**src/rtl/montgomery_job_sched.sv**
```systemverilog
// Round-robin front end sharing one bit-serial Montgomery core among NUM_REQ clients.
// It holds the modulus configuration, runs one job at a time, and aborts a job whose core never answers.
module montgomery_job_sched #(
  parameter int DATA_LENGTH    = 64,
  parameter int NUM_REQ        = 4,
  parameter int TIMEOUT_CYCLES = 256
) (
  input  logic                           clk_i,
  input  logic                           rst_ni,
  input  logic                           cfg_we_i,
  input  logic [DATA_LENGTH-1:0]         cfg_m_i,
  input  logic [DATA_LENGTH-1:0]         cfg_minv_i,
  input  logic [DATA_LENGTH-1:0]         cfg_m_bl_i,
  output logic                           cfg_err_o,
  input  logic [NUM_REQ-1:0]             req_valid_i,
  input  logic [NUM_REQ*DATA_LENGTH-1:0] req_x_i,
  output logic [NUM_REQ-1:0]             req_ready_o,
  output logic [NUM_REQ-1:0]             rsp_valid_o,
  input  logic [NUM_REQ-1:0]             rsp_ready_i,
  output logic [DATA_LENGTH-1:0]         rsp_result_o,
  output logic                           rsp_err_o,
  output logic                           core_start_o,
  output logic [DATA_LENGTH-1:0]         core_x_o,
  output logic [DATA_LENGTH-1:0]         core_m_o,
  output logic [DATA_LENGTH-1:0]         core_minv_o,
  output logic [DATA_LENGTH-1:0]         core_m_bl_o,
  input  logic [DATA_LENGTH-1:0]         core_result_i,
  input  logic                           core_valid_i,
  output logic                           busy_o,
  output logic                           timeout_o
);

  localparam int PW = (NUM_REQ > 1) ? $clog2(NUM_REQ) : 1;
  localparam int TW = (TIMEOUT_CYCLES > 1) ? $clog2(TIMEOUT_CYCLES) : 1;

  localparam logic [1:0] ST_IDLE  = 2'd0;
  localparam logic [1:0] ST_START = 2'd1;
  localparam logic [1:0] ST_WAIT  = 2'd2;
  localparam logic [1:0] ST_RESP  = 2'd3;

  localparam logic [DATA_LENGTH-1:0] BL_MAX  = DATA_LENGTH'(DATA_LENGTH);
  localparam logic [TW-1:0]          CNT_MAX = TW'(TIMEOUT_CYCLES - 1);
  localparam logic [PW-1:0]          GNT_MAX = PW'(NUM_REQ - 1);

  logic [1:0]             state_reg;
  logic [PW-1:0]          rr_ptr_reg;
  logic [PW-1:0]          gnt_reg;
  logic [DATA_LENGTH-1:0] x_reg;
  logic [DATA_LENGTH-1:0] result_reg;
  logic                   err_reg;
  logic [TW-1:0]          cnt_reg;
  logic                   cfg_valid_reg;
  logic [DATA_LENGTH-1:0] cfg_m_reg;
  logic [DATA_LENGTH-1:0] cfg_minv_reg;
  logic [DATA_LENGTH-1:0] cfg_m_bl_reg;
  logic                   cfg_err_reg;
  logic                   timeout_reg;

  logic                   any_req;
  logic [PW-1:0]          gnt_idx;
  logic                   cfg_ok;
  logic                   cfg_valid_next;
  logic [DATA_LENGTH-1:0] sel_x;

  // Search from rr_ptr upward with wrap; first valid requester wins.
  always_comb begin
    int idx;
    logic [PW-1:0] idx_v;
    any_req = 1'b0;
    gnt_idx = '0;
    idx     = 0;
    idx_v   = '0;
    for (int k = 0; k < NUM_REQ; k++) begin
      idx = int'(rr_ptr_reg) + k;
      if (idx >= NUM_REQ) idx = idx - NUM_REQ;
      idx_v = PW'(idx);
      if (!any_req && req_valid_i[idx_v]) begin
        any_req = 1'b1;
        gnt_idx = idx_v;
      end
    end
  end

  assign sel_x = req_x_i[gnt_idx*DATA_LENGTH +: DATA_LENGTH];

  // A config write landing in the same IDLE cycle as a grant already counts for that job.
  assign cfg_ok = cfg_we_i && (state_reg == ST_IDLE) &&
                  (cfg_m_bl_i != '0) && (cfg_m_bl_i <= BL_MAX);
  assign cfg_valid_next = cfg_valid_reg | cfg_ok;

  always_ff @(posedge clk_i or negedge rst_ni) begin
    if (!rst_ni) begin
      state_reg     <= ST_IDLE;
      rr_ptr_reg    <= '0;
      gnt_reg       <= '0;
      x_reg         <= '0;
      result_reg    <= '0;
      err_reg       <= 1'b0;
      cnt_reg       <= '0;
      cfg_valid_reg <= 1'b0;
      cfg_m_reg     <= '0;
      cfg_minv_reg  <= '0;
      cfg_m_bl_reg  <= '0;
      cfg_err_reg   <= 1'b0;
      timeout_reg   <= 1'b0;
    end else begin
      cfg_err_reg <= cfg_we_i && !cfg_ok;
      timeout_reg <= 1'b0;
      if (cfg_ok) begin
        cfg_m_reg     <= cfg_m_i;
        cfg_minv_reg  <= cfg_minv_i;
        cfg_m_bl_reg  <= cfg_m_bl_i;
        cfg_valid_reg <= 1'b1;
      end
      case (state_reg)
        ST_IDLE: begin
          if (any_req) begin
            x_reg   <= sel_x;
            gnt_reg <= gnt_idx;
            if (cfg_valid_next) begin
              state_reg <= ST_START;
            end else begin
              result_reg <= '0;
              err_reg    <= 1'b1;
              state_reg  <= ST_RESP;
            end
          end
        end
        ST_START: begin
          cnt_reg   <= '0;
          state_reg <= ST_WAIT;
        end
        ST_WAIT: begin
          // A result arriving on the last allowed cycle still beats the abort.
          if (core_valid_i) begin
            result_reg <= core_result_i;
            err_reg    <= 1'b0;
            state_reg  <= ST_RESP;
          end else if (cnt_reg == CNT_MAX) begin
            timeout_reg <= 1'b1;
            result_reg  <= '0;
            err_reg     <= 1'b1;
            state_reg   <= ST_RESP;
          end else begin
            cnt_reg <= cnt_reg + TW'(1);
          end
        end
        ST_RESP: begin
          if (rsp_ready_i[gnt_reg]) begin
            rr_ptr_reg <= (gnt_reg == GNT_MAX) ? '0 : gnt_reg + PW'(1);
            state_reg  <= ST_IDLE;
          end
        end
        default: state_reg <= ST_IDLE;
      endcase
    end
  end

  always_comb begin
    req_ready_o = '0;
    rsp_valid_o = '0;
    if (state_reg == ST_IDLE && any_req) req_ready_o[gnt_idx] = 1'b1;
    if (state_reg == ST_RESP) rsp_valid_o[gnt_reg] = 1'b1;
  end

  assign rsp_result_o = (state_reg == ST_RESP) ? result_reg : '0;
  assign rsp_err_o    = (state_reg == ST_RESP) && err_reg;
  assign core_start_o = (state_reg == ST_START);
  assign core_x_o     = x_reg;
  assign core_m_o     = cfg_m_reg;
  assign core_minv_o  = cfg_minv_reg;
  assign core_m_bl_o  = cfg_m_bl_reg;
  assign busy_o       = (state_reg != ST_IDLE);
  assign timeout_o    = timeout_reg;
  assign cfg_err_o    = cfg_err_reg;

endmodule

```
**config.mk**
```make
export PLATFORM = asap7
export DESIGN_NAME = montgomery_job_sched
export DESIGN_NICKNAME = d
export VERILOG_FILES = /design/src/rtl/montgomery_job_sched.sv
export SDC_FILE = /design/constraint.sdc
export NUM_CORES = 1
export LEC_CHECK = 0
export ABC_AREA = 1
export BUFFER_PORTS_ARGS = -buffer_cell BUFx3_ASAP7_75t_R
export CAP_MARGIN = 10
export CORE_AREA = 1 1 28.7 28.9
export CORNER = BC
export DETAILED_ROUTE_END_ITERATION = 10
export DIE_AREA = 0 0 29.7 29.9
export GPL_TIMING_DRIVEN = 1
export SLEW_MARGIN = 20
export SYNTH_ARGS = -nofsm -noshare
export SYNTH_HDL_FRONTEND = slang
export SYNTH_SLANG_ARGS = --single-unit
```
**constraint.sdc**
```tcl
# times in ps, capacitances in fF
create_clock -name clk_i -period 540 [get_ports clk_i]
set_input_delay 54 -clock clk_i [delete_from_list [all_inputs] [get_ports clk_i]]
set_output_delay 54 -clock clk_i [all_outputs]
set_load 2 [all_outputs]
```
**asap7_excerpts/config.mk**
```make
# Excerpt of asap7/config.mk
# The design's config.mk overrides what is set with ?=.
export DONT_USE_CELLS          = *x1p*_ASAP7* *xp*_ASAP7*
export DONT_USE_CELLS          += SDF* ICG*
export PLACE_DENSITY ?= 0.60
export MIN_ROUTING_LAYER       ?= M2
export MIN_CLK_ROUTING_LAYER   ?= M4
export MAX_ROUTING_LAYER       ?= M7
```
**asap7_excerpts/tech.lef**
```lef
# Excerpt of asap7/lef/asap7_tech_1x_201209.lef
LAYER M2
  TYPE ROUTING ;
  DIRECTION HORIZONTAL ;
  WIDTH 0.018 ;
  PITCH 0.045 0.036 ;
END M2
LAYER M3
  TYPE ROUTING ;
  DIRECTION VERTICAL ;
  PITCH 0.036 ;
  WIDTH 0.018 ;
END M3
LAYER M4
  TYPE ROUTING ;
  DIRECTION HORIZONTAL ;
  PITCH 0.048 ;
  WIDTH 0.024 ;
END M4
LAYER M5
  TYPE ROUTING ;
  DIRECTION VERTICAL ;
  PITCH 0.048 ;
  WIDTH 0.024 ;
END M5
LAYER M6
  TYPE ROUTING ;
  DIRECTION HORIZONTAL ;
  PITCH 0.064 ;
  WIDTH 0.032 ;
END M6
LAYER M7
  TYPE ROUTING ;
  DIRECTION VERTICAL ;
  PITCH 0.064 ;
  WIDTH 0.032 ;
  TYPE ROUTING ;
  DIRECTION VERTICAL ;
END M7
# Excerpt of asap7/lef/asap7sc7p5t_28_R_1x_220121a.lef
SITE asap7sc7p5t
  CLASS CORE ;
  SIZE 0.054 BY 0.270 ;
END asap7sc7p5t
```
**asap7_excerpts/setRC.tcl**
```tcl
# Excerpt of asap7/setRC.tcl
# kohm/um and fF/um, for estimates until the routed wires are extracted.
set_layer_rc -layer M2 -resistance 4.62311E-02 -capacitance 1.84542E-01
set_layer_rc -layer M3 -resistance 3.63251E-02 -capacitance 1.53955E-01
set_layer_rc -layer M4 -resistance 2.03083E-02 -capacitance 1.89434E-01
set_layer_rc -layer M5 -resistance 1.93005E-02 -capacitance 1.71593E-01
set_layer_rc -layer M6 -resistance 1.18619E-02 -capacitance 1.76146E-01
set_layer_rc -layer M7 -resistance 1.25311E-02 -capacitance 1.47030E-01
set_wire_rc -signal -resistance 3.23151E-02 -capacitance 1.73323E-01
set_wire_rc -clock -resistance 5.13971E-02 -capacitance 1.44549E-01
```
**asap7_excerpts/cells.lib**
```liberty
/* Parts of the Liberty data used for synthesis and timing (excerpt, values as in the source). It
   holds, for a selection of cell families, the type with the most instances after synthesis (run
   1). It also covers part of the worst setup path after layout (run 1). Delay tables are given for
   some arcs of that path. Units and nominal conditions, the same in each file, are given once.
   Everything else is left out. */
/* asap7/lib/NLDM/asap7sc7p5t_AO_RVT_FF_nldm_211120.lib.gz */
library (asap7sc7p5t_AO_RVT_FF_nldm_211120) {
  delay_model : table_lookup;
  capacitive_load_unit (1,ff);
  leakage_power_unit : "1pW";
  time_unit : "1ps";
  voltage_unit : "1V";
  nom_temperature : 0;
  nom_voltage : 0.77;
  operating_conditions (PVT_0P77V_0C) {
    process : 1;
    temperature : 0;
    voltage : 0.77;
  }
  cell (AOI21x1_ASAP7_75t_R) {
    area : 0.11664;
    leakage_power () {
      value : 80.7926;
    }
    pin (Y) {
      direction : output;
      function : "(!A1 * !B) + (!A2 * !B)";
      max_capacitance : 23.04;
    }
    pin (A1) {
      direction : input;
      capacitance : 1.23979;
      rise_capacitance : 1.22328;
      fall_capacitance : 1.23979;
    }
    pin (A2) {
      direction : input;
      capacitance : 1.08977;
      rise_capacitance : 1.08884;
      fall_capacitance : 1.08977;
    }
    pin (B) {
      direction : input;
      capacitance : 1.24162;
      rise_capacitance : 1.24162;
      fall_capacitance : 1.23913;
    }
  }
}
/* asap7/lib/NLDM/asap7sc7p5t_INVBUF_RVT_FF_nldm_220122.lib.gz */
library (asap7sc7p5t_INVBUF_RVT_FF_nldm_211120) {
  cell (INVx1_ASAP7_75t_R) {
    area : 0.04374;
    leakage_power () {
      value : 32.6162;
    }
    pin (Y) {
      direction : output;
      function : "!A";
      max_capacitance : 46.08;
    }
    pin (A) {
      direction : input;
      capacitance : 0.683716;
      rise_capacitance : 0.683678;
      fall_capacitance : 0.683716;
    }
  }
}
/* asap7/lib/NLDM/asap7sc7p5t_SIMPLE_RVT_FF_nldm_211120.lib.gz */
library (asap7sc7p5t_SIMPLE_RVT_FF_nldm_250407) {
  lu_table_template (delay_template_7x7) {
    variable_1 : input_net_transition;
    variable_2 : total_output_net_capacitance;
  }
  cell (AND2x2_ASAP7_75t_R) {
    area : 0.08748;
    pin (Y) {
      direction : output;
      function : "(A * B)";
      max_capacitance : 92.16;
      timing () {
        related_pin : "A";
        timing_sense : positive_unate;
        timing_type : combinational;
        cell_fall (delay_template_7x7) {
          index_1 ("5, 10, 20, 40, 80, 160, 320");
          index_2 ("1.44, 2.88, 5.76, 11.52, 23.04, 46.08, 92.16");
          values ( \
            "14.7889, 17.0451, 20.8803, 27.86, 41.3652, 68.1907, 121.715", \
            "16.4898, 18.7461, 22.5859, 29.5735, 43.0813, 69.8785, 123.438", \
            "19.8157, 22.0731, 25.917, 32.9184, 46.4411, 73.2667, 126.787", \
            "25.0816, 27.4386, 31.3662, 38.4146, 51.9648, 78.7589, 132.277", \
            "32.54, 35.0937, 39.1746, 46.3279, 59.9448, 86.7175, 140.217", \
            "43.3031, 46.1448, 50.5439, 57.8752, 71.442, 98.2539, 151.8", \
            "59.4116, 62.6412, 67.507, 75.2738, 89.032, 115.719, 169.205" \
          );
        }
      }
    }
    pin (A) {
      direction : input;
      capacitance : 0.565527;
      rise_capacitance : 0.565527;
      fall_capacitance : 0.554236;
    }
    pin (B) {
      direction : input;
      capacitance : 0.577011;
      rise_capacitance : 0.576139;
      fall_capacitance : 0.577011;
    }
  }
  cell (NAND2x1_ASAP7_75t_R) {
    area : 0.08748;
    cell_leakage_power : 73.0228;
    leakage_power () {
      value : 73.0228;
    }
    pin (Y) {
      direction : output;
      function : "(!A) + (!B)";
      max_capacitance : 46.08;
      timing () {
        related_pin : "A";
        timing_sense : negative_unate;
        timing_type : combinational;
        cell_fall (delay_template_7x7) {
          index_1 ("5, 10, 20, 40, 80, 160, 320");
          index_2 ("0.72, 1.44, 2.88, 5.76, 11.52, 23.04, 46.08");
          values ( \
            "5.66927, 7.16922, 10.1039, 15.9125, 27.5107, 50.6501, 96.9405", \
            "6.52672, 8.19198, 11.166, 17.006, 28.6087, 51.7564, 98.1068", \
            "7.63134, 9.55224, 12.9468, 19.0134, 30.6546, 53.8143, 100.117", \
            "8.94421, 11.3913, 15.4823, 22.4075, 34.6387, 57.8623, 104.193", \
            "9.953, 13.2663, 18.6856, 27.2252, 41.2865, 65.868, 112.31", \
            "9.6086, 14.2916, 21.6946, 33.1222, 50.7565, 79.1378, 128.274", \
            "6.20106, 12.6839, 22.9249, 38.5928, 61.92, 97.5273, 154.559" \
          );
        }
      }
    }
    pin (A) {
      direction : input;
      capacitance : 1.07898;
      rise_capacitance : 1.07898;
      fall_capacitance : 1.04531;
    }
    pin (B) {
      direction : input;
      capacitance : 1.08055;
      rise_capacitance : 1.07894;
      fall_capacitance : 1.08055;
    }
  }
  cell (NOR2x1_ASAP7_75t_R) {
    area : 0.08748;
    cell_leakage_power : 45.8729;
    leakage_power () {
      value : 45.8729;
    }
    pin (Y) {
      direction : output;
      function : "(!A * !B)";
      max_capacitance : 46.08;
    }
    pin (A) {
      direction : input;
      capacitance : 1.08944;
      rise_capacitance : 1.05275;
      fall_capacitance : 1.08944;
    }
    pin (B) {
      direction : input;
      capacitance : 1.10419;
      rise_capacitance : 1.10419;
      fall_capacitance : 1.10223;
    }
  }
}
/* asap7/lib/NLDM/asap7sc7p5t_SEQ_RVT_FF_nldm_220123.lib */
library (asap7sc7p5t_SEQ_RVT_FF_nldm_220123) {
  cell (DFFASRHQNx1_ASAP7_75t_R) {
    area : 0.37908;
    leakage_power () {
      value : 190.671;
    }
    pin (QN) {
      direction : output;
      function : "IQN";
      max_capacitance : 46.08;
    }
    pin (CLK) {
      direction : input;
      capacitance : 0.503152;
      rise_capacitance : 0.503152;
      fall_capacitance : 0.502958;
    }
    pin (D) {
      direction : input;
      capacitance : 0.623429;
      rise_capacitance : 0.623429;
      fall_capacitance : 0.620511;
    }
    pin (RESETN) {
      direction : input;
      capacitance : 0.802909;
      rise_capacitance : 0.802909;
      fall_capacitance : 0.800303;
    }
    pin (SETN) {
      direction : input;
      capacitance : 1.16446;
      rise_capacitance : 1.16211;
      fall_capacitance : 1.16446;
    }
    ff (IQN,IQNN) {
      clear : "!SETN";
      clocked_on : "CLK";
      next_state : "!D";
      preset : "!RESETN";
    }
  }
}
```
== The excerpt's cells in the synthesized netlist (run 1) ==
{| class="wikitable"
|+ Cells by type
! cell type !! count !! total area (µm²)
|-
| NOR2x1 || 462 || 40.416
|-
| INVx1 || 358 || 15.659
|-
| DFFASRHQNx1 || 338 || 128.129
|-
| AOI21x1 || 205 || 23.911
|-
| NAND2x1 || 163 || 14.259
|-
| AND2x2 || 41 || 3.587
|-
| types not in the excerpt (23) || 523 || 50.243
|-
| total || 2090 || 276.204
|}

== Slew, load and delay along the final worst setup path (run 1) ==
Loads are pin plus wire capacitance. Wire resistance can move a delay away from a plain table lookup.

* Path type: register -> output
* Launch clock arrival: 68.3 ps

{| class="wikitable"
|+ Arc by arc
! cell type !! timing arc !! edge in and out !! wire delay to the input (ps) !! input slew (ps) !! load capacitance (fF) !! cell delay (ps) !! arrival at the output (ps)
|-
| DFFASRHQNx1 || CLK->QN || rise->rise || 0.0 || 12.6 || 13.24 || 78.3 || 146.6
|-
| INVx1 || A->Y || rise->fall || 1.8 || 89.5 || 5.79 || 36.7 || 185.1
|-
| NAND2x1 || B->Y || fall->rise || 0.3 || 48.2 || 2.37 || 22.1 || 207.6
|-
| NAND2x1 || B->Y || rise->fall || 0.2 || 26.3 || 2.01 || 12.3 || 220.1
|-
| NOR2x1 || B->Y || fall->rise || 0.1 || 16.5 || 5.20 || 21.0 || 241.2
|-
| NAND2x1 || A->Y || rise->fall || 0.7 || 35.2 || 2.00 || 12.4 || 254.3
|-
| AND2x2 || A->Y || fall->fall || 0.2 || 15.7 || 3.19 || 20.9 || 275.4
|-
| INVx2 || A->Y || fall->rise || 0.4 || 12.0 || 2.93 || 9.0 || 284.8
|-
| BUFx3 || A->Y || rise->rise || 0.2 || 11.7 || 52.65 || 46.8 || 331.7
|-
| NOR2x1 || A->Y || rise->fall || 1.2 || 122.0 || 2.41 || 30.5 || 363.4
|-
| AND2x2 || A->Y || fall->fall || 0.4 || 36.6 || 1.64 || 24.4 || 388.3
|-
| BUFx3 || A->Y || fall->fall || 0.4 || 10.9 || 2.23 || 14.9 || 403.5
|}

* Arrival: 403.7 ps
* Data required time: 486.0 ps
* Slack: 82.3 ps

==> results of run 1 <==
timing repair:
action / 4_1_cts / 5_1_grt
endpoints found under the hold margin: 237 / 2
resized for setup: 0 / 0
hold buffers: 209 / 1
where the power goes:
part | internal, mW | switching [mW] | leakage [nW]
clock network | 0.397 | 0.353 | 7.88
logic | 1.19 | 1.81 | 185
registers | 1.13 | 0.151 | 41.5
logic make-up (layout without fill, tap and decap cells):
kind of cell    count (synthesis)  in the layout  share of synthesized area, %
buf+inv                       489           1495                          9.55
xor+xnor                        5              5                         0.290
compound gates                491            491                          19.2
simple gates                  766            766                          24.5
other cells                     1            338                        0.0158
flops                         338            338                          46.4
critical path: cells and delay by family (launching register included):
kind,cells,cell delay [ps]
DFF,1,78
buffers and inverters,4,107
and+or+nand+nor,7,144
through the flow:
stage          setup WS, ps  area (µm²)  hold WS, ps
6_report               82.3         391         1.92
5_1_grt                59.5         391        0.304
4_1_cts                68.1         390       0.0193
3_5_place_dp            119         366         39.4
3_3_place_gp            129         366         39.2
2_1_floorplan           246         291         37.1
layer usage:
layer | track usage, % | vias up | wire [µm]
M6 | 0 | 0 | 0
M7 | 0 | - | 0
M4 | 6.91 | 437 | 1440
M3 | 23.1 | 1959 | 4080
M1 | - | 8707 | -
M5 | 2.79 | 4 | 409
M2 | 26.2 | 12800 | 3080
how the worst min path moves through the flow:
stage                      startpoint             end  slack, ps  cells past startpoint
floorplan                      rst_ni       cfg_err_o         37                      0
global placement       result_reg[29]  result_reg[29]         39                      1
detailed placement      result_reg[3]   result_reg[3]         39                      1
CTS                 core_result_i[10]  result_reg[10]       0.02                      4
global route              req_x_i[88]    core_x_o[24]        0.3                      4
finish                    cfg_m_i[57]    core_m_o[57]          2                      3
cell type report:
cell class,instances,share of cell area [%]
clock inverter,7,0.216
tap,258,1.92
multi-input combinational,1262,31.1
tie,338,3.78
inverter,361,4.05
timing repair buffer,1098,24.3
sequential,338,32.7
clock buffer,29,1.93
cells in the final DEF (no fill, tap or decap):
cell | synthesis | final
BUFx3 | 32 | 869
NOR2x1 | 462 | 461
INVx1 | 358 | 357
DFFASRHQNx1 | 338 | 338
TIEHIx1 | 1 | 338
BUFx2 | 81 | 212
AOI21x1 | 205 | 205
NAND2x1 | 163 | 163
AO21x1 | 146 | 146
OAI21x1 | 135 | 135
AND3x1 | 75 | 74
AND2x2 | 41 | 41
BUFx16f | 0 | 23
BUFx6f | 4 | 14
BUFx8 | 0 | 8
OR4x1 | 6 | 6
INVx2 | 3 | 4
NAND2x2 | 4 | 4
OR2x2 | 4 | 4
AND4x1 | 4 | 4
XOR2x2 | 3 | 3
NAND3x1 | 3 | 3
OA21x2 | 3 | 3
INVx3 | 0 | 3
XNOR2x2 | 2 | 2
OR3x1 | 2 | 2
NOR2x2 | 1 | 2
INVx4 | 0 | 2
NOR3x1 | 1 | 1
AND3x2 | 0 | 1
AOI221x1 | 1 | 1
AOI211x1 | 1 | 1
BUFx12 | 0 | 1
INVx5 | 0 | 1
CKINVDCx6p67 | 0 | 1
==> key figures, run 1 <==
Global routing
  • Vias in the first global route: ~22k
  • Grt ovf: 0
  • Total GRT Usage: 11.9%
  • First-pass GRT wire length: about 13000 µm
  • Pin count of the biggest net entering global routing: approximately 110

Power and ir drop
  • Leak: between 200 and 250 nW
  • Pwr Density: 12800 nW/µm²
  • Final total power: roughly 5.0 mW
  • Maximum VDD drop: 10.6 mV

Placement
  • Post-Place Cells: 3440
  • Gpl congestion: 0.616
  • IO Port Bufs: 856
  • DP Wirelength: 7060 µm

Synthesis
  • Synth Warn #: 1
  • Async S/R FF share, synth: 100%
  • Most common library cells after synthesis: NOR2x1 (462), INVx1 (358), DFFASRHQNx1 (338), AOI21x1 (205), NAND2x1 (163)
  • Post-synth cell types: 29
  • Register area share after synthesis: a little under half
  • Synth area leader: DFFASRHQNx1
  • Top-area cell type share of the netlist area: between 40 and 50%
  • Synth Area per Inst: 0.132 µm²
  • #FFs+latches synth: 338
  • Post-Syn Area: 276 µm²
  • Cells after Synth: 2090
  • Most used flip-flop cell after synthesis: DFFASRHQNx1
  • Area contributors post-synth: DFFASRHQNx1 (46%), NOR2x1 (15%), AOI21x1 (8.7%)
  • Most frequent cell after synthesis: NOR2x1

STA
  • Fin crit period: 458 ps
  • Slew HR: 30.9%
  • RSZ-0062 raised after global routing: false
  • Final Max Slew Viols: 0
  • Hold Fails Final Rpt: 0
  • Worst Skew: between 6 and 7 ps
  • Achievable clock frequency: roughly 2200 MHz
  • Sum Neg Setup Slack: 0 ps
  • Final setup viols: 0
  • Measured slew at the worst slew-check pin: 221 ps
  • Tcrit/Tclk final: 84.8%

Setup path
  • Crit path launch: rr_ptr_reg[0]
  • CP max-delay cell: DFFASRHQNx1
  • Startpoint Class: register
  • CP required: 486 ps
  • R2r startpoint: rr_ptr_reg[0]
  • CP Class: register to output port
  • WP data arrival: 404 ps
  • Most common cell on crit path: NAND2x1
  • Crit path to: req_ready_o[3]
  • Worst Setup End Kind: output port
  • Crit-path cells: INVx1, NAND2x1, NAND2x1, NOR2x1, NAND2x1, AND2x2, INVx2, BUFx3, NOR2x1, AND2x2, BUFx3
  • Critical Path Fanout Max: 36
  • CP peak stage delay: 78 ps
  • Worst R2R End: core_x_o[43]
  • R2R cell count: 13
  • R2r setup slk: 93 ps

Clock network
  • Post-CTS setup buffer count: 0
  • Clock Sinks: around 340
  • Root Buffer: BUFx8
  • Worst-path clk slew: 27 ps
  • Clock latency on the worst-skew pair: 70 ps
  • TritonCTS clock tree: built
  • Max Buffers Root-to-Sink: 3
  • Depth of the CTS H-tree: 1
  • Number of CTS-inserted buffers: 20

Outcome
  • Status: finished, final reports clean

Route
  • WL final: between 9000 and 10000 µm
  • DR vias/cell: roughly 6.5
  • Pre-antenna DRT Iters: 4
  • Drt wl/cell: between 2 and 2.5 µm
  • DRC: 0
  • Initial DRC count: 480
  • Vias: 23.9k
  • Final antenna-violating net count: 0

Die
  • Placeable Area: 769 µm²
  • Standard-cell row count: a little over 100
  • Die area: 888 µm²
  • Die height: around 30 µm
  • Die Width: 29.7 µm
  • Initial Util: 35.9%
  • Ports: 857

Cells and area
  • P&R area growth vs syn: 41.7%
  • Share of cells above drive strength 1: 34.9%
  • Final core utilization: 50.9%
  • Layout Nets: 3943
  • Flip-flop and latch area: between 100 and 150 µm²
  • Final std cells w/o fill: 3691
  • # fillers: slightly above 4k
  • Area of the multi-input gates: 122 µm²
  • # diodes: 0

Hold path
  • Min-Delay Path Class: input pin to register

Run
  • Maxcap violations: 0
(Power assumes the default switching activity.)
==> inputs of run 2 (changes only) <==
CORE_AREA = 1 1 28.1 28.3   (was 1 1 28.7 28.9)
DIE_AREA = 0 0 29.1 29.3   (was 0 0 29.7 29.9)
PLACE_DENSITY = 0.65   (was default)
clock period = 440 ps   (was 540 ps; I/O delays follow)
==> key figures, run 2 (same netlist as run 1, synthesis figures left out) <==
Setup path
  • Worst R2R End: core_x_o[49]
  • Worst Setup End Kind: register
  • Startpoint Class: register
  • R2r startpoint: rr_ptr_reg[0]
  • CP required: 496 ps (+10 ps)
  • Critical Path Fanout Max: 33 (-8.3%)
  • R2r setup slk: 46 ps (-47 ps)
  • WP data arrival: 450 ps (+46 ps)
  • R2R cell count: 13 (unchanged)
  • CP Class: register to register

Cells and area
  • Share of cells above drive strength 1: 41.8% (+6.9 points)
  • Final core utilization: 57.5% (+6.6 points)
  • Commonest non-fill, non-tap cell in the layout: BUFx3
  • Layout Nets: 4348 (+10%)
  • # fillers: 3702 (-9.1%)
  • # diodes: 0 (unchanged)
  • Most frequent cells in the layout: BUFx3 (882), BUFx2 (609), NOR2x1 (461)
  • P&R area growth vs syn: 52.1%

Route
  • DRC: 0 (unchanged)
  • Pre-antenna DRT Iters: 4 (unchanged)
  • WL final: 8980 µm (-0.47%)
  • Vias: 25.4k (+6.3%)
  • DR vias/cell: 6.22 (-4.0%)
  • Drt wl/cell: 2.20 µm (-10%)
  • Initial DRC count: 390 (-19%)
  • Final antenna-violating net count: 0 (unchanged)

Die
  • Die area: 853 µm² (-4.0%)
  • Placeable Area: 730 µm² (-5.0%)
  • Die height: 29.3 µm (-2.0%)
  • Ports: 857 (unchanged)
  • Die Width: 29.1 µm (-2.0%)
  • Standard-cell row count: 100 (-2.9%)
  • Initial Util: 37.8% (+1.9 points)

STA
  • Measured slew at the worst slew-check pin: 274 ps (+52.6 ps)
  • Tcrit/Tclk final: around 90%
  • Worst Skew: 5.22 ps (-1.10 ps)
  • Hold Fails Final Rpt: 0 (unchanged)
  • RSZ-0062 raised after global routing: false
  • Fin crit period: 394 ps
  • Slew HR: 14.5% (-16 points)
  • Final Max Slew Viols: 0 (unchanged)
  • Final setup viols: 0 (unchanged)
  • Sum Neg Setup Slack: 0 ps (unchanged)
  • Achievable clock frequency: roughly 2500 MHz

Clock network
  • Clock Sinks: 338 (unchanged)
  • Max Buffers Root-to-Sink: 3 (unchanged)
  • Number of CTS-inserted buffers: 20 (unchanged)
  • Post-CTS sizing: 0 (unchanged)
  • Root Buffer: BUFx8
  • TritonCTS clock tree: built
  • Depth of the CTS H-tree: 1 (unchanged)
  • Clock latency on the worst-skew pair: 69 ps (about the same)
  • Worst-path clk slew: 14 ps (-13 ps)

Power and ir drop
  • Pwr Density: 15500 nW/µm² (+21%)
  • Leak: 253 nW (+8.2%)
  • Maximum VDD drop: 17.7 mV (+67%)

Global routing
  • Total GRT Usage: 12.4% (+0.45 points)
  • First-pass GRT wire length: 13700 µm (+1.9%)
  • Pin count of the biggest net entering global routing: 104 (-4.6%)
  • Vias in the first global route: 24.4k (+9.6%)
  • Grt ovf: 0 (unchanged)

Hold path
  • Worst hold start: core_result_i[61]
  • Hold depth: 4 (+1)
  • Endpoint, Worst Hold: result_reg[61]
  • Min-Delay Path Class: input pin to register

Outcome
  • Status: finished, final reports clean

Placement
  • Gpl congestion: 0.580 (-5.9%)
  • DP Wirelength: 6820 µm (-3.4%)
  • IO Port Bufs: 856 (unchanged)

Run
  • Maxcap violations: 0 (unchanged)
[run 2: cell types whose count changed in the layout (fill, tap and decap cells not counted), sizes merged]
cell / delta
BUF: +403
CKINVDC: +1
INV: +1
[run 2: worst max path at each step]
stage          slack [ps]  cells past startpoint     startpoint             end
2_1_floorplan         156                     11  rr_ptr_reg[0]  req_ready_o[3]
3_3_place_gp           60                     11  rr_ptr_reg[0]    core_x_o[40]
3_5_place_dp           51                     11  rr_ptr_reg[0]    core_x_o[14]
4_1_cts                 7                      9  rr_ptr_reg[0]  req_ready_o[2]
5_1_grt                33                      9  rr_ptr_reg[0]  req_ready_o[2]
6_report               46                     13  rr_ptr_reg[0]    core_x_o[49]
[run 2: metal layers]
| layer | wire, µm | GRT usage (%) |
|---|---|---|
| M2 | 2990 | 27.2 |
| M3 | 4150 | 24.4 |
| M4 | 1390 | 6.24 |
| M5 | 452 | 3.22 |
| M6 | 0 | 0 |
| M7 | 0 | 0 |
[run 2: critical path, stage by stage, from the launching register on]
cell and delay (ps):
DFFASRHQNx1 55, INVx1 27, NAND2x1 20, AOI21x1 13, NOR2x1 17, AND2x2 18
OAI21x1 17, NAND2x2 38, INVx2 63, NAND2x1 30, AOI21x1 11, BUFx2 19
AOI21x1 8, BUFx2 14
[run 2: timing repair]
action	4_1_cts	5_1_grt
setup buffers	0	4
hold buffers	602	3
hold endpoints to repair	305	5
setup endpoints to repair	0	14
[run 2: cell type report]
type	instances	area (µm²)	area share [%]
Clock buffer	27	7.00	1.67
Clock inverter	9	1.36	0.323
Inverter	361	15.8	3.77
Multi-Input combinational cell	1262	122	29.0
Sequential cell	338	128	30.5
Tap cell	251	7.32	1.74
Tie cell	338	14.8	3.52
Timing Repair Buffer	1503	124	29.5
[run 2: where the power goes]
group,switching (mW),total [mW],internal [mW]
combinational,2.33,4.05,1.72
clock,0.441,0.901,0.459
sequential,0.179,1.56,1.38
[run 2: through the flow]
stage	setup WS (ps)	power, mW	cells	hold slack (ps)	cell area, µm²
global route	32.6	6.72	4089	0.813	420
CTS	6.72	6.46	4080	0.139	419
global placement	60.4	5.09	3442	39.1	367
floorplan	156	4.43	2427	27.1	291
detailed placement	50.8	5.13	3442	39.3	367
finish	46.0	6.51	4089	2.48	420
==> inputs of run 3 (changes only) <==
REMOVE_ABC_BUFFERS = 1   (was default)
==> key figures, run 3 (same netlist as run 1, synthesis figures left out) <==
Cells and area
  • # fillers: 3743 (+1.1%)
  • Most frequent cells in the layout: BUFx3 (870), BUFx2 (597), NOR2x1 (461)
  • Commonest non-fill, non-tap cell in the layout: BUFx3
  • P&R area growth vs syn: 51.7%
  • Layout Nets: 4328 (-0.46%)
  • Final core utilization: 57.4% (-0.14 points)
  • Share of cells above drive strength 1: 41.5% (-0.31 points)
  • # diodes: 0 (unchanged)

Clock network
  • Worst-path clk slew: 17 ps (+3 ps)
  • Clock Sinks: 338 (unchanged)
  • Root Buffer: BUFx8
  • Clock latency on the worst-skew pair: 70 ps (about the same)
  • Max Buffers Root-to-Sink: 3 (unchanged)
  • TritonCTS clock tree: built
  • Post-CTS setup buffer count: 0 (unchanged)
  • Number of CTS-inserted buffers: 20 (unchanged)
  • Depth of the CTS H-tree: 1 (unchanged)

Die
  • Die Width: 29.1 µm (unchanged)
  • Initial Util: 37.8% (unchanged)
  • Placeable Area: 730 µm² (unchanged)
  • Standard-cell row count: 100 (unchanged)
  • Ports: 857 (unchanged)
  • Die area: 853 µm² (unchanged)
  • Die height: 29.3 µm (unchanged)

Power and ir drop
  • Pwr Density: 15400 nW/µm² (-0.60%)
  • Leak: 252 nW (-0.49%)
  • Final total power: 6.46 mW (-0.84%)
  • Maximum VDD drop: 13.9 mV (-21%)

Setup path
  • CP Class: register to output port
  • Startpoint Class: register
  • WP data arrival: 365 ps (-85 ps)
  • R2R cell count: 14 (+1)
  • CP required: 396 ps (-100 ps)
  • Worst Setup End Kind: output port
  • Critical Path Fanout Max: 66 (+100%)

Outcome
  • Failing checks: hold timing, slew limit
  • Status: finished with violations

Placement
  • IO Port Bufs: 856 (unchanged)
  • Gpl congestion: 0.603 (+4.0%)
  • DP Wirelength: 6660 µm (-2.3%)

STA
  • Final Max Slew Viols: 35 (+35)
  • Achievable clock frequency: 2450 MHz (-3.6%)
  • Slew HR: -6.33% (-21 points)
  • Fin crit period: 409 ps (+14.5 ps)
  • WHS: -0.737 ps (-3.22 ps)
  • Final setup viols: 0 (unchanged)
  • Measured slew at the worst slew-check pin: 340 ps (+66.6 ps)
  • RSZ-0062 raised after global routing: false
  • Tcrit/Tclk final: 92.9% (+3.3 points)
  • Worst Skew: 6.48 ps (+1.26 ps)
  • Hold Fails Final Rpt: 1 (+1)

Route
  • Initial DRC count: 379 (-2.8%)
  • Pre-antenna DRT Iters: 4 (unchanged)
  • Vias: 25.2k (-0.98%)
  • Drt wl/cell: 2.17 µm (-1.1%)
  • DRC: 0 (unchanged)
  • DR vias/cell: 6.19 (-0.44%)
  • Final antenna-violating net count: 0 (unchanged)
  • WL final: 8830 µm (-1.6%)

Global routing
  • First-pass GRT wire length: 13500 µm (-1.8%)
  • Total GRT Usage: 12.2% (-0.20 points)
  • Grt ovf: 0 (unchanged)
  • Vias in the first global route: 24.3k (-0.43%)
  • Pin count of the biggest net entering global routing: 120 (+15%)

Hold path
  • Min-Delay Path Class: input pin to async pin

Run
  • Maxcap violations: 0 (unchanged)
[run 3: cell count changes in the layout (fill, tap and decap cells not counted), sizes merged]
cell,change
BUF,-21
CKINVDC,+2
INV,-3
[run 3: report_power, final]
group / leakage [nW] / internal (mW) / switching [mW] / total [mW]
Clock: 7.76 / 0.470 / 0.438 / 0.908
Sequential: 41.5 / 1.38 / 0.177 / 1.56
Combinational: 202 / 1.68 / 2.31 / 3.99
Total: 252 / 3.53 / 2.92 / 6.46
[run 3: final cells by class]
class | instances | area [µm²] | area share, %
clock buffer | 26 | 7.10 | 1.69
clock inverter | 8 | 1.68 | 0.400
inverter | 361 | 15.9 | 3.78
timing repair buffer | 1483 | 123 | 29.2
tap | 251 | 7.32 | 1.75
tie | 338 | 14.8 | 3.53
sequential | 338 | 128 | 30.6
multi-input combinational | 1262 | 122 | 29.0
[run 3: through the flow]
stage / instances / TNS (ps) / hold slack, ps / setup slack (ps) / cell area (µm²)
floorplan: 2299 / -142330 / 27.1 / -572 / 280
global placement: 3436 / 0 / 39.1 / 84.9 / 367
detailed placement: 3436 / 0 / 39.4 / 72.4 / 367
CTS: 4066 / 0 / 0.402 / 38.1 / 419
global route: 4067 / 0 / 0.0310 / 5.40 / 419
finish: 4067 / 0 / -0.737 / 31.5 / 419
[run 3: what timing repair did]
item	4_1_cts	5_1_grt
endpoints found under the hold margin	350	0
gates resized for setup	0	1
hold buffers	596	0
endpoints found under the setup margin	0	1
[run 3: path summary, 6_finish.rpt]
check	startpoint	to	slack, ps
setup / recovery	rr_ptr_reg[0]	req_ready_o[2]	31
hold / removal	rst_ni	core_minv_o[46]	-0.7
setup reg to reg	rr_ptr_reg[0]	core_x_o[22]	37
hold reg to reg	result_reg[24]	result_reg[24]	39
max in group asynchronous	rst_ni	core_x_o[28]	305
min in group clk_i	rsp_ready_i[2]	state_reg[0]	6
[run 3: critical path, stage by stage (launching register included)]
cell and delay [ps]:
DFFASRHQNx1 40, BUFx3 25, INVx2 18, NAND2x1 13, NAND2x1 14, NOR2x1 20
NAND2x1 19, AND2x2 21, BUFx6f 26, AND3x1 33, BUFx3 15
[run 3: layer usage]
layer / routed length [µm] / vias up / GRT usage (%)
M7: 1 / - / 0
M6: 2 / 2 / 0
M5: 470 / 14 / 3.54
M4: 1450 / 440 / 6.59
M3: 4010 / 2028 / 23.5
M2: 2900 / 13200 / 26.7
M1: - / 9475 / -
